## config.mk

```make
export PLATFORM = asap7
export DESIGN_NAME = ysyx_23060184_lsu
export DESIGN_NICKNAME = d
export VERILOG_FILES = /design/src/rtl/ysyx_23060184_lsu_pkg.sv /design/src/rtl/ysyx_23060184_lsu_align.sv /design/src/rtl/ysyx_23060184_lsu.sv
export SDC_FILE = /design/constraint.sdc
export NUM_CORES = 1
export LEC_CHECK = 0
export BUFFER_PORTS_ARGS = -buffer_cell BUFx4_ASAP7_75t_R
export CAP_MARGIN = 15
export CORE_MARGIN = 1
export CORE_UTILIZATION = 45
export CORNER = TC
export CTS_CLUSTER_SIZE = 16
export DETAILED_ROUTE_END_ITERATION = 10
export PLACE_DENSITY = 0.83
export SLEW_MARGIN = 25
export SYNTH_ARGS = -nofsm -noshare
export SYNTH_HDL_FRONTEND = slang
export SYNTH_HIERARCHICAL = 1
export SYNTH_MINIMUM_KEEP_SIZE = 0
export SYNTH_SLANG_ARGS = --single-unit
```

## constraint.sdc

```tcl
# times in ps, capacitances in fF
create_clock -name clk -period 370 [get_ports clk]
set_input_delay 74 -clock clk [delete_from_list [all_inputs] [get_ports clk]]
set_output_delay 74 -clock clk [all_outputs]
set_load 0.5 [all_outputs]
```

## src/rtl/ysyx_23060184_lsu_pkg.sv

```systemverilog
// Shared definitions for the load/store unit: widths, Funct3 codes, FSM encoding.
package ysyx_23060184_lsu_pkg;

  localparam int LSU_DW = 32;
  localparam int LSU_AW = 32;

  localparam logic [2:0] F3_B  = 3'b000;
  localparam logic [2:0] F3_H  = 3'b001;
  localparam logic [2:0] F3_W  = 3'b010;
  localparam logic [2:0] F3_BU = 3'b100;
  localparam logic [2:0] F3_HU = 3'b101;

  typedef enum logic [1:0] {
    S_IDLE = 2'd0,
    S_REQ  = 2'd1,
    S_WAIT = 2'd2,
    S_DONE = 2'd3
  } lsu_state_t;

endpackage

```

## src/rtl/ysyx_23060184_lsu_align.sv

```systemverilog
// Byte-lane steering for the LSU: store mask/data replication, load extraction
// with sign/zero extension, and detection of misaligned or illegal accesses.
module ysyx_23060184_lsu_align
  import ysyx_23060184_lsu_pkg::*;
(
  input  logic [2:0]        funct3,
  input  logic [1:0]        addr_lo,
  input  logic              is_store,
  input  logic [LSU_DW-1:0] wdata,
  input  logic [LSU_DW-1:0] rdata,
  output logic [3:0]        wmask,
  output logic [LSU_DW-1:0] wdata_lane,
  output logic [LSU_DW-1:0] load_data,
  output logic              err
);

  logic [LSU_DW-1:0] sh;

  // bring the addressed byte/halfword down to bit 0
  assign sh = rdata >> {addr_lo, 3'b000};

  // decode width code into lanes, extension and error flag
  always_comb begin
    wmask      = 4'b0000;
    wdata_lane = '0;
    load_data  = '0;
    err        = 1'b0;
    case (funct3)
      F3_B: begin
        wmask      = 4'b0001 << addr_lo;
        wdata_lane = {4{wdata[7:0]}};
        load_data  = {{24{sh[7]}}, sh[7:0]};
      end
      F3_H: begin
        wmask      = 4'b0011 << {addr_lo[1], 1'b0};
        wdata_lane = {2{wdata[15:0]}};
        load_data  = {{16{sh[15]}}, sh[15:0]};
        err        = addr_lo[0];
      end
      F3_W: begin
        wmask      = 4'b1111;
        wdata_lane = wdata;
        load_data  = rdata;
        err        = |addr_lo;
      end
      // unsigned variants exist only for loads
      F3_BU: begin
        load_data = {24'b0, sh[7:0]};
        err       = is_store;
      end
      F3_HU: begin
        load_data = {16'b0, sh[15:0]};
        err       = is_store | addr_lo[0];
      end
      default: err = 1'b1;
    endcase
  end

endmodule

```

## src/rtl/ysyx_23060184_lsu.sv

```systemverilog
// Load/store unit: accepts one instruction per handshake, issues at most one
// req/gnt/rvalid bus transaction and hands the result to writeback.
//
// state  | meaning
// IDLE   | ready for a new instruction (Mready=1)
// REQ    | mem_req high, bus fields held until mem_gnt
// WAIT   | granted, waiting for mem_rvalid
// DONE   | Mvalid high, result held until Wready
module ysyx_23060184_lsu
  import ysyx_23060184_lsu_pkg::*;
#(
  parameter int DATA_WIDTH = LSU_DW,
  parameter int ADDR_WIDTH = LSU_AW
) (
  input  logic                  clk,
  input  logic                  rstn,
  input  logic                  Evalid,
  output logic                  Mready,
  input  logic                  MemRead,
  input  logic                  MemWrite,
  input  logic [2:0]            Funct3,
  input  logic [ADDR_WIDTH-1:0] ALUResult,
  input  logic [DATA_WIDTH-1:0] WriteData,
  input  logic                  Wready,
  output logic                  Mvalid,
  output logic [DATA_WIDTH-1:0] ReadData,
  output logic                  Merr,
  output logic                  mem_req,
  output logic                  mem_we,
  output logic [ADDR_WIDTH-1:0] mem_addr,
  output logic [DATA_WIDTH-1:0] mem_wdata,
  output logic [3:0]            mem_wmask,
  input  logic                  mem_gnt,
  input  logic                  mem_rvalid,
  input  logic [DATA_WIDTH-1:0] mem_rdata
);

  lsu_state_t state_q, state_d;

  logic [2:0]            funct3_q;
  logic [1:0]            addr_lo_q;
  logic                  store_q;

  logic [2:0]            al_funct3;
  logic [1:0]            al_addr_lo;
  logic                  al_store;
  logic [3:0]            al_wmask;
  logic [DATA_WIDTH-1:0] al_wdata;
  logic [DATA_WIDTH-1:0] al_load;
  logic                  al_err;

  logic                  accept;
  logic                  non_mem;

  assign accept  = Evalid && (state_q == S_IDLE);
  assign non_mem = !MemRead && !MemWrite;

  // In IDLE the aligner checks the incoming instruction; afterwards it works
  // on the latched copy so load extraction uses the accepted Funct3/address.
  assign al_funct3  = (state_q == S_IDLE) ? Funct3         : funct3_q;
  assign al_addr_lo = (state_q == S_IDLE) ? ALUResult[1:0] : addr_lo_q;
  assign al_store   = (state_q == S_IDLE) ? MemWrite       : store_q;

  ysyx_23060184_lsu_align u_align (
    .funct3     (al_funct3),
    .addr_lo    (al_addr_lo),
    .is_store   (al_store),
    .wdata      (WriteData),
    .rdata      (mem_rdata),
    .wmask      (al_wmask),
    .wdata_lane (al_wdata),
    .load_data  (al_load),
    .err        (al_err)
  );

  // Handshake/bus strobes decode straight from state so reset clears them at once.
  assign Mready  = (state_q == S_IDLE);
  assign Mvalid  = (state_q == S_DONE);
  assign mem_req = (state_q == S_REQ);

  // state register
  always_ff @(posedge clk or negedge rstn) begin
    if (!rstn) state_q <= S_IDLE;
    else       state_q <= state_d;
  end

  // next-state logic
  always_comb begin
    state_d = state_q;
    case (state_q)
      S_IDLE: begin
        if (Evalid) begin
          if (non_mem || al_err) state_d = S_DONE;
          else                   state_d = S_REQ;
        end
      end
      S_REQ:   if (mem_gnt)    state_d = S_WAIT;
      S_WAIT:  if (mem_rvalid) state_d = S_DONE;
      S_DONE:  if (Wready)     state_d = S_IDLE;
      default: state_d = S_IDLE;
    endcase
  end

  // latch the instruction, bus fields and result
  always_ff @(posedge clk or negedge rstn) begin
    if (!rstn) begin
      funct3_q  <= 3'b000;
      addr_lo_q <= 2'b00;
      store_q   <= 1'b0;
      ReadData  <= '0;
      Merr      <= 1'b0;
      mem_we    <= 1'b0;
      mem_addr  <= '0;
      mem_wdata <= '0;
      mem_wmask <= 4'b0000;
    end else begin
      if (accept) begin
        funct3_q  <= Funct3;
        addr_lo_q <= ALUResult[1:0];
        store_q   <= MemWrite;
        ReadData  <= '0;
        Merr      <= !non_mem && al_err;
        if (!non_mem && !al_err) begin
          mem_we    <= MemWrite;
          mem_addr  <= {ALUResult[ADDR_WIDTH-1:2], 2'b00};
          mem_wdata <= MemWrite ? al_wdata : '0;
          mem_wmask <= MemWrite ? al_wmask : 4'b0000;
        end
      end else if ((state_q == S_WAIT) && mem_rvalid) begin
        ReadData <= store_q ? '0 : al_load;
      end
    end
  end

endmodule

```

* Word level (Yosys, flattened, before mapping)
Cells that the tools add are included.
W data, S select, Z words.
** Word-level totals
- Output and inout bits :: 105
- Bits in registers :: 108
** Cells by class
- Bitwise logic cells :: 1
- Shift-type cells :: 3
- Muxes and demuxes :: 18
- Reduce and logical (&&, ||, !) cells :: 16
- Eq/ne operators :: 11
** Operators by type and width (count)
- $pmux W32 S5 :: 1
- $mux W32 :: 4
- $pmux W32 S3 :: 1
- $shr A32 B5 Y16 :: 1
- $mux W2 :: 6
- $pmux W4 S3 :: 1
- $pmux W2 S4 :: 1
- $eq A3 B3 Y1 const B :: 2
- $ne A2 B2 Y1 const B :: 3
- $logic_and A1 B1 Y1 :: 5
- $pmux W1 S5 :: 1
- $eq A2 B2 Y1 const B :: 2
- $logic_not A1 Y1 :: 4
- $mux W4 :: 1
- $reduce_and A4 Y1 :: 1
- $shl A1 B2 Y4 const A :: 1
- $shl A2 B2 Y4 const A :: 1
- $eq A3 B1 Y1 const B :: 1
- $eq A3 B2 Y1 const B :: 1
- $logic_not A3 Y1 :: 1
- $mux W3 :: 1
- $eq A2 B1 Y1 const B :: 1
- $logic_not A2 Y1 :: 1
- $ne A2 B1 Y1 const B :: 1
- 6 further kinds :: 6

* Longest topological paths before layout
Gate-level depths: netlist of run 1.
- Word-level depth :: 8
- Mapped depth :: 14

* Hierarchy
Netlist of run 1, hierarchy kept.
** By module, submodules not included
- ysyx_23060184_lsu :: instances 1, seq. area each 40.941 sq um, area an instance 69.138 sq um, cells an instance 457
- ysyx_23060184_lsu_align :: instances 1, seq. area each 0.000 sq um, area an instance 21.914 sq um, cells an instance 218

* Worst setup path before layout of run 1
OpenSTA, ideal clock, no wires.
- Path type :: register -> register
- Start point :: register state_q[1]
- End point :: register mem_wdata[21]
- Required time :: 350.8 ps
- Stages on the path, launching flop included :: 15
- Path slack :: -56.0 ps
- Arrival time :: 406.8 ps
- Path through :: DFFASRHQNx1 BUFx4f AND2x4 BUFx2 NOR2x1 AO21x1 BUFx2 OR4x1 OA21x2 INVx1 OA211x2 BUFx6f BUFx6f AND3x1 AO21x1
** Between the ends
- Word-level cells in the longest chain between the ends :: 7
** Ends and longest elaborated chain
- start: declaration :: line ysyx_23060184_lsu.sv:38 : lsu_state_t state_q, state_d;
- start signal: assignment :: line ysyx_23060184_lsu.sv:84 : else state_q <= state_d;
- $logic_not A2 Y1 (*)
- net Mready :: line ysyx_23060184_lsu.sv:18 : output logic Mready,
- $mux W2 (*) :: line ysyx_23060184_lsu.sv:61 : assign al_addr_lo = (state_q == S_IDLE) ? ALUResult[1:0] : addr_lo_q;
- net al_addr_lo[0] :: line ysyx_23060184_lsu.sv:45 : logic [1:0] al_addr_lo;
- $or A1 B1 Y1 or $reduce_or A2 Y1 (tied branches) :: line ysyx_23060184_lsu_align.sv:53, ysyx_23060184_lsu_align.sv:44
- $pmux W1 S5 (*) :: line ysyx_23060184_lsu_align.sv:28 : case (funct3)
- net al_err :: line ysyx_23060184_lsu.sv:50 : logic al_err;
- $logic_not A1 Y1 (*) :: line ysyx_23060184_lsu.sv:123 : if (!non_mem && !al_err) begin
- $logic_and A1 B1 Y1 (*) :: line ysyx_23060184_lsu.sv:123
- $reduce_and A2 Y1 (no line) (*)
- end signal: assignment :: line ysyx_23060184_lsu.sv:126 : mem_wdata <= MemWrite ? al_wdata : '0;
- end: declaration :: line ysyx_23060184_lsu.sv:31 : output logic [DATA_WIDTH-1:0] mem_wdata,
Mark *: on every way through the listed nets, which the timed path passes. The rest lies on a longest branch.
A chain may end at the register's enable or synchronous reset.

* Worst setup path after layout of run 1
- Start point :: register state_q[1]
- End point :: register mem_addr[15]
** Between the ends
- Word-level cells in the longest chain between the ends :: 7
** Ends and longest elaborated chain
- $logic_not A2 Y1 (*) :: line ysyx_23060184_lsu.sv:61
- $mux W2 (*) :: line ysyx_23060184_lsu.sv:61
- net al_addr_lo[0] :: line ysyx_23060184_lsu.sv:45
- $or A1 B1 Y1 or $reduce_or A2 Y1 (tied branches) :: line ysyx_23060184_lsu_align.sv:53, ysyx_23060184_lsu_align.sv:44
- $pmux W1 S5 (*) :: line ysyx_23060184_lsu_align.sv:28
- net al_err :: line ysyx_23060184_lsu.sv:50
- $logic_not A1 Y1 (*) :: line ysyx_23060184_lsu.sv:123
- $logic_and A1 B1 Y1 (*) :: line ysyx_23060184_lsu.sv:123
- $reduce_and A2 Y1 (no line) (*)
- end signal: assignment :: line ysyx_23060184_lsu.sv:125 : mem_addr <= {ALUResult[ADDR_WIDTH-1:2], 2'b00};
- end: declaration :: line ysyx_23060184_lsu.sv:30 : output logic [ADDR_WIDTH-1:0] mem_addr,
Marks and branches as above.

==> impl_metrics.tcl, run 1 <==
set metrics [dict create \
    status "completed" \
    std_cell_rows 52 \
    cpPeakStageDelay_ps 66 \
    p_per_area_mw_per_mm2 16900 \
    ys_async_sr_fraction_pct 100 \
    cp_slowest_cell "DFFASRHQNx1" \
    finalMaxSlewViolations 0 \
    path_buf_inv 2 \
    num_io_pins 212 \
    post_synth.cell_area_avg_um2 0.135 \
    r2r_slack_ps 6 \
    syn_to_final_growth_pct 32.1 \
    critical-path-top-delay-family "simple AND/OR/NAND/NOR gates" \
    drt_wl_total_mm 2.24 \
    switching_share_pct 38.5 \
    startpoint_type "flip-flop" \
    max_slew_margin_pct 44.7 \
    cts_hold_buf 0 \
    vias_per_cell 6.82 \
    vdd_ir_drop_max_v 0.00481 \
    drc_errors 0 \
    syn-cell-area_um2 91.1 \
    dp_hpwl_mm 1.73 \
    intPower_uw 1250 \
    initial_core_util_pct 45.8 \
    place.port_buffers 209 \
    core_area_um2 199 \
    drive_gt1_share_pct 39.0 \
    tightest_slew_ps 177 \
    dpl_cell_area_um2 118 \
    p_sw_uw 784 \
    seqPwrFrac_pct 26.7 \
    period_share_pct 98.3 \
    die_w_um 16.2 \
    drv_cap 0 \
    antennaDiodeCount 0 \
    clock_skew_ps 4.91 \
    cts_tree "done" \
    clock_latency_ps 67 \
    gp_congestion 0.576 \
    yosysTopAreaCell "DFFASRHQNx1" \
    netlist.area_leader.share_pct 45.0 \
    combPwrFrac_pct 64.7 \
    dieArea_um2 263 \
    antenna_left 0 \
    synthCells 675 \
    stdcell_area_um2 120 \
    crit_top_cell "AO21x2" \
    startpoint "state_q[1]" \
    rsz0062_at_grt "no" \
    finalNetCount 1084 \
    via_count 7392 \
    cp_data_required_time_ps 420 \
    reg2reg_depth 10 \
    dp.cells 1068 \
    worstPathArrival_ps 414 \
    min_period_ps 364 \
    yosysWarningCount 33 \
    clockBufferDepth 2 \
    critPathCaptureType "flip-flop" \
    grt_util_all_layers_pct 10.3 \
    hold_path.class "input pin to asynchronous set/reset pin" \
    max_freq_mhz 2750 \
    drt-initial-drc-count 295 \
    synthFlopType "DFFASRHQNx1" \
    ys_seq_area_share_pct 45.0 \
    regToRegEndpoint "mem_addr[15]" \
    cts_root_buffer "BUFx4" \
    final.setup.worst_slack_ps 6.27 \
    setup_violations 0 \
    grt_start_max_net_pins 60 \
    cp_cell_sequence "AND2x6, NOR2x1, AO21x2, OR4x1, OA21x2, INVx2, OA211x2, BUFx6f, AND2x2, AO21x2" \
    drt-wirelength-per-cell_um 2.07 \
    path_clk_slew_ps 31 \
    dieHeight_um 16.2 \
    grt_pass1_wl_mm 3.51 \
    yosys-top-cells-count "DFFASRHQNx1 (108), INVx1 (108), AO21x1 (67)" \
    yosys.cell_types.count 29 \
    cp_max_fo 28 \
    fin_total_pwr_uw 2040 \
    cts.sinks 108 \
    clkPwrFrac_pct 8.6 \
    pre_cts_slack_ps 1.28 \
    grt_pass1_vias 6779 \
    synthTopCellsByArea "DFFASRHQNx1 (45%), AO22x1 (7.9%), AO21x1 (6.4%), AND2x2 (6.1%), INVx1 (5.2%)" \
    grt_remaining_overflow 0 \
    p_leak_uw 0.0956 \
    cts.htree.levels 3 \
    hold_viol 0 \
    timing.rr.start "state_q[1]" \
    yosys_register_bits 108 \
    instances_no_fill 1084 \
    firstDrtPassIters 4 \
    numCtsBuffers 9 \
    worstSetupPathType "flip-flop to flip-flop" \
]
==> cells by family after synthesis <==
kind of cell           after synthesis  share of synthesized area (%)
buffers and inverters              161                           10.3
other                                2                         0.0961
AO/OA/AOI/OAI                      231                           27.8
AND/OR/NAND/NOR                    173                           16.9
flip-flops                         108                           45.0
==> stage by stage <==
step | utilization (%) | hold slack, ps | setup TNS, ps
6_report | 60.5 | 22.4 | 0
5_1_grt | 60.5 | 23.0 | 0
4_1_cts | 60.4 | 28.9 | 0
3_5_place_dp | 59.7 | 69.7 | 0
3_3_place_gp | 59.7 | 69.7 | 0
2_1_floorplan | - | 52.8 | -992
==> what timing repair did <==
action                                  4_1_cts  5_1_grt
pin swaps                                     0        1
resized for setup                             2        3
endpoints found under the setup margin       14       35
setup buffers                                 0        2
endpoints found under the hold margin         0        0
==> registers in the layout (all words and copies together) (netlist names) <==
register / flops
mem_we: 1
addr_lo_q: 2
store_q: 1
ReadData: 32
mem_wdata: 32
funct3_q: 3
Merr: 1
mem_addr: 30
mem_wmask: 4
state_q: 2
==> power groups by stage <==
stage / registers, uW / clock network [uW] / logic [uW]
floorplan: 550 / 0 / 957
global placement: 554 / 0 / 1300
detailed placement: 556 / 0 / 1300
CTS: 545 / 178 / 1310
global route: 552 / 186 / 1380
finish: 545 / 175 / 1320
==> worst reg2reg max path, delay by kind of cell, from the launching register on <==
family,cells,stage delay (ps)
DFF,1,66
buffers and inverters,2,39
AOI/OAI and AO/OA,4,111
and+or+nand+nor,4,131
==> cells in the final DEF, fill, tap and decap left out, types with 3 or more instances in the layout <==
cell	netlist	routed
AO32x1	8	8
AOI21x1	34	34
AND2x4	2	3
INVx1	108	106
AND3x1	39	39
TIEHIx1	1	108
BUFx6f	8	7
AO22x1	55	55
DFFASRHQNx1	108	108
OA211x2	3	3
AO221x1	7	7
OA21x2	25	25
AO21x1	67	63
OR3x1	4	4
BUFx3	4	16
AO21x2	30	34
BUFx4	0	218
NAND2x1	26	26
AND2x2	64	61
NOR2x1	34	34
==> cell type report <==
class,count,area (um^2)
Timing Repair Buffer,235,24.2
Sequential cell,108,40.9
Inverter,109,4.86
Tie cell,110,4.81
Tap cell,104,3.03
Fill cell,1049,78.4
Clock inverter,3,0.277
Clock buffer,11,1.20
Multi-Input combinational cell,404,41.0
==> layer usage <==
| layer | GRT usage, % | up-vias | wire [um] |
|---|---|---|---|
| M7 | 0 | - | 0 |
| M1 | - | 2726 | - |
| M4 | 2.41 | 148 | 239 |
| M6 | 0 | 0 | 0 |
| M3 | 18.4 | 525 | 982 |
| M2 | 25.2 | 3993 | 847 |
| M5 | 5.12 | 0 | 172 |
==> worst max path at each step <==
stage / endpoint / cells after the start
global route: mem_wdata[25] / 11
finish: mem_addr[15] / 10
CTS: ReadData[17] / 10
detailed placement: ReadData[17] / 10
floorplan: mem_wdata[21] / 14
global placement: ReadData[18] / 10
Power figures use the tool's default switching activity.
==> inputs of run 2 (changes only) <==
--- a/config.mk
+++ b/config.mk
@@ -12,7 +12,7 @@
 export CORNER = TC
 export CTS_CLUSTER_SIZE = 16
 export DETAILED_ROUTE_END_ITERATION = 10
-export PLACE_DENSITY = 0.83
+export PLACE_DENSITY = 0.74
 export SLEW_MARGIN = 25
 export SYNTH_ARGS = -nofsm -noshare
 export SYNTH_HDL_FRONTEND = slang
==> impl_metrics.tcl, run 2 (synthesis results as in run 1) <==
set metrics [dict create \
    startpoint "state_q[1]" \
    gp_congestion 0.573 \
    p_per_area_mw_per_mm2 16900 \
    num_io_pins 212 \
    intPower_uw 1260 \
    final_common_cell "BUFx4" \
    vdd_ir_drop_max_v 0.00488 \
    r2r_slack_ps 9 \
    drv_cap 0 \
    dieHeight_um 16.2 \
    status "completed" \
    period_share_pct 97.6 \
    place.port_buffers 209 \
    path_clk_slew_ps 33 \
    syn_to_final_growth_pct 32.7 \
    max_freq_mhz 2770 \
    regArea_um2 40.9 \
    tightest_slew_ps 179 \
    clkPwrFrac_pct 9.4 \
    critPathCaptureType "flip-flop" \
    hold_path.class "input pin to asynchronous set/reset pin" \
    die_w_um 16.2 \
    dpl_cell_area_um2 118 \
    finalMaxSlewViolations 0 \
    grt_remaining_overflow 0 \
    cp_slowest_cell "DFFASRHQNx1" \
    drive_gt1_share_pct 38.9 \
    rsz0062_at_grt "no" \
    cts_hold_buf 0 \
    combPwrFrac_pct 64.0 \
    fin_tns_setup_ps 0 \
    cts.htree.levels 3 \
    worstSetupPathType "flip-flop to flip-flop" \
    cts_root_buffer "BUFx4" \
    std_cell_rows 52 \
    seqPwrFrac_pct 26.6 \
    p_leak_uw 0.0957 \
    via_count 7273 \
    min_period_ps 361 \
    startpoint_type "flip-flop" \
    dp_hpwl_mm 1.68 \
    worstPathArrival_ps 412 \
    clock_skew_ps 6.06 \
    final_cell_mix "BUFx4 (218), DFFASRHQNx1 (108), TIEHIx1 (108), INVx1 (107), AO21x1 (63)" \
    max_slew_margin_pct 44.0 \
    antenna_left 0 \
    multi_input_area_um2 41.0 \
    cp_data_required_time_ps 421 \
    cts_tree "done" \
    regToRegEndpoint "mem_addr[20]" \
    timing.rr.start "state_q[1]" \
    dieArea_um2 263 \
    drt-initial-drc-count 213 \
    firstDrtPassIters 4 \
    cp_cell_sequence "AND2x6, NOR2x1, AO21x1, OR4x1, OA21x2, INVx2, OA211x2, BUFx10, AND2x2, AO21x2" \
    drc_errors 0 \
    numCtsBuffers 9 \
    finalNetCount 1083 \
    drt_wl_total_mm 2.21 \
    n_fill_cell 1076 \
    switching_share_pct 38.5 \
    initial_core_util_pct 45.8 \
    reg2reg_depth 10 \
    grt_start_max_net_pins 60 \
    grt_pass1_vias 6449 \
    clock_latency_ps 69 \
    vias_per_cell 6.70 \
    fin_worst_hold_slack_ps 18.1 \
    core_area_um2 199 \
    hold_viol 0 \
    stdcell_area_um2 121 \
    cpPeakStageDelay_ps 66 \
    antennaDiodeCount 0 \
    drt-wirelength-per-cell_um 2.04 \
    clockBufferDepth 2 \
    cts.sinks 108 \
    largest_registers "ReadData (32), mem_wdata (32), mem_addr (30)" \
    cp_max_fo 32 \
    p_sw_uw 788 \
    setup_violations 0 \
    grt_util_all_layers_pct 10.0 \
    grt_pass1_wl_mm 3.38 \
]
==> run 2: cell types whose count changed in the layout (fill, tap and decap cells not counted), sizes merged <==
cell,delta
CKINVDC,+2
BUF,-1
==> run 2: worst max-delay path by stage <==
stage | end | slack (ps) | cells past startpoint
2_1_floorplan | mem_wdata[21] | -20 | 14
3_3_place_gp | ReadData[18] | 6 | 10
3_5_place_dp | ReadData[17] | 1 | 10
4_1_cts | ReadData[20] | 3 | 10
5_1_grt | mem_addr[22] | 0.2 | 10
6_report | mem_addr[20] | 9 | 10
==> run 2: timing repair <==
item / 4_1_cts / 5_1_grt
setup buffers: 0 / 2
resized for setup: 2 / 1
endpoints found under the setup margin: 14 / 27
pin swaps: 0 / 1
==> run 2: metrics by stage <==
step	util, %	power, uW	cells	setup slack (ps)
6_report	60.8	2040	1085	8.88
5_1_grt	60.8	2130	1085	0.192
4_1_cts	60.7	2050	1083	3.24
3_5_place_dp	59.6	1850	1067	1.23
3_3_place_gp	59.6	1850	1067	5.87
2_1_floorplan	-	1510	783	-20.1
==> run 2: critical path: cells and delay by family (launching register included) <==
family                 cells  cell delay [ps]
AND/OR/NAND/NOR            4              117
AO/OA/AOI/OAI              4              104
flip-flops                 1               66
buffers and inverters      2               41
==> run 2: area by class of cell <==
cell class	count	area share, %
Multi-Input combinational cell	404	33.9
Sequential cell	108	33.9
Timing Repair Buffer	234	19.9
Inverter	109	4.01
Tie cell	110	3.98
Tap cell	104	2.51
Clock buffer	11	1.05
Clock inverter	5	0.772
==> run 2: power by group through the flow <==
stage | combinational (uW) | sequential, uW | clock [uW]
global placement | 1290 | 553 | 0
global route | 1380 | 549 | 205
floorplan | 957 | 550 | 0
finish | 1310 | 544 | 193
CTS | 1310 | 544 | 196
detailed placement | 1300 | 554 | 0
==> run 2: metal layers <==
layer  vias up  part of all wire (%)  routed length, um  global-route usage, %
M7           -                     0                  0                      0
M6           0                     0                  0                      0
M5           0                   7.0                155                   4.72
M4         139                    11                232                   2.69
M3         517                    42                934                   16.8
M2        3891                    40                887                   25.7
M1        2726                     -                  -                      -
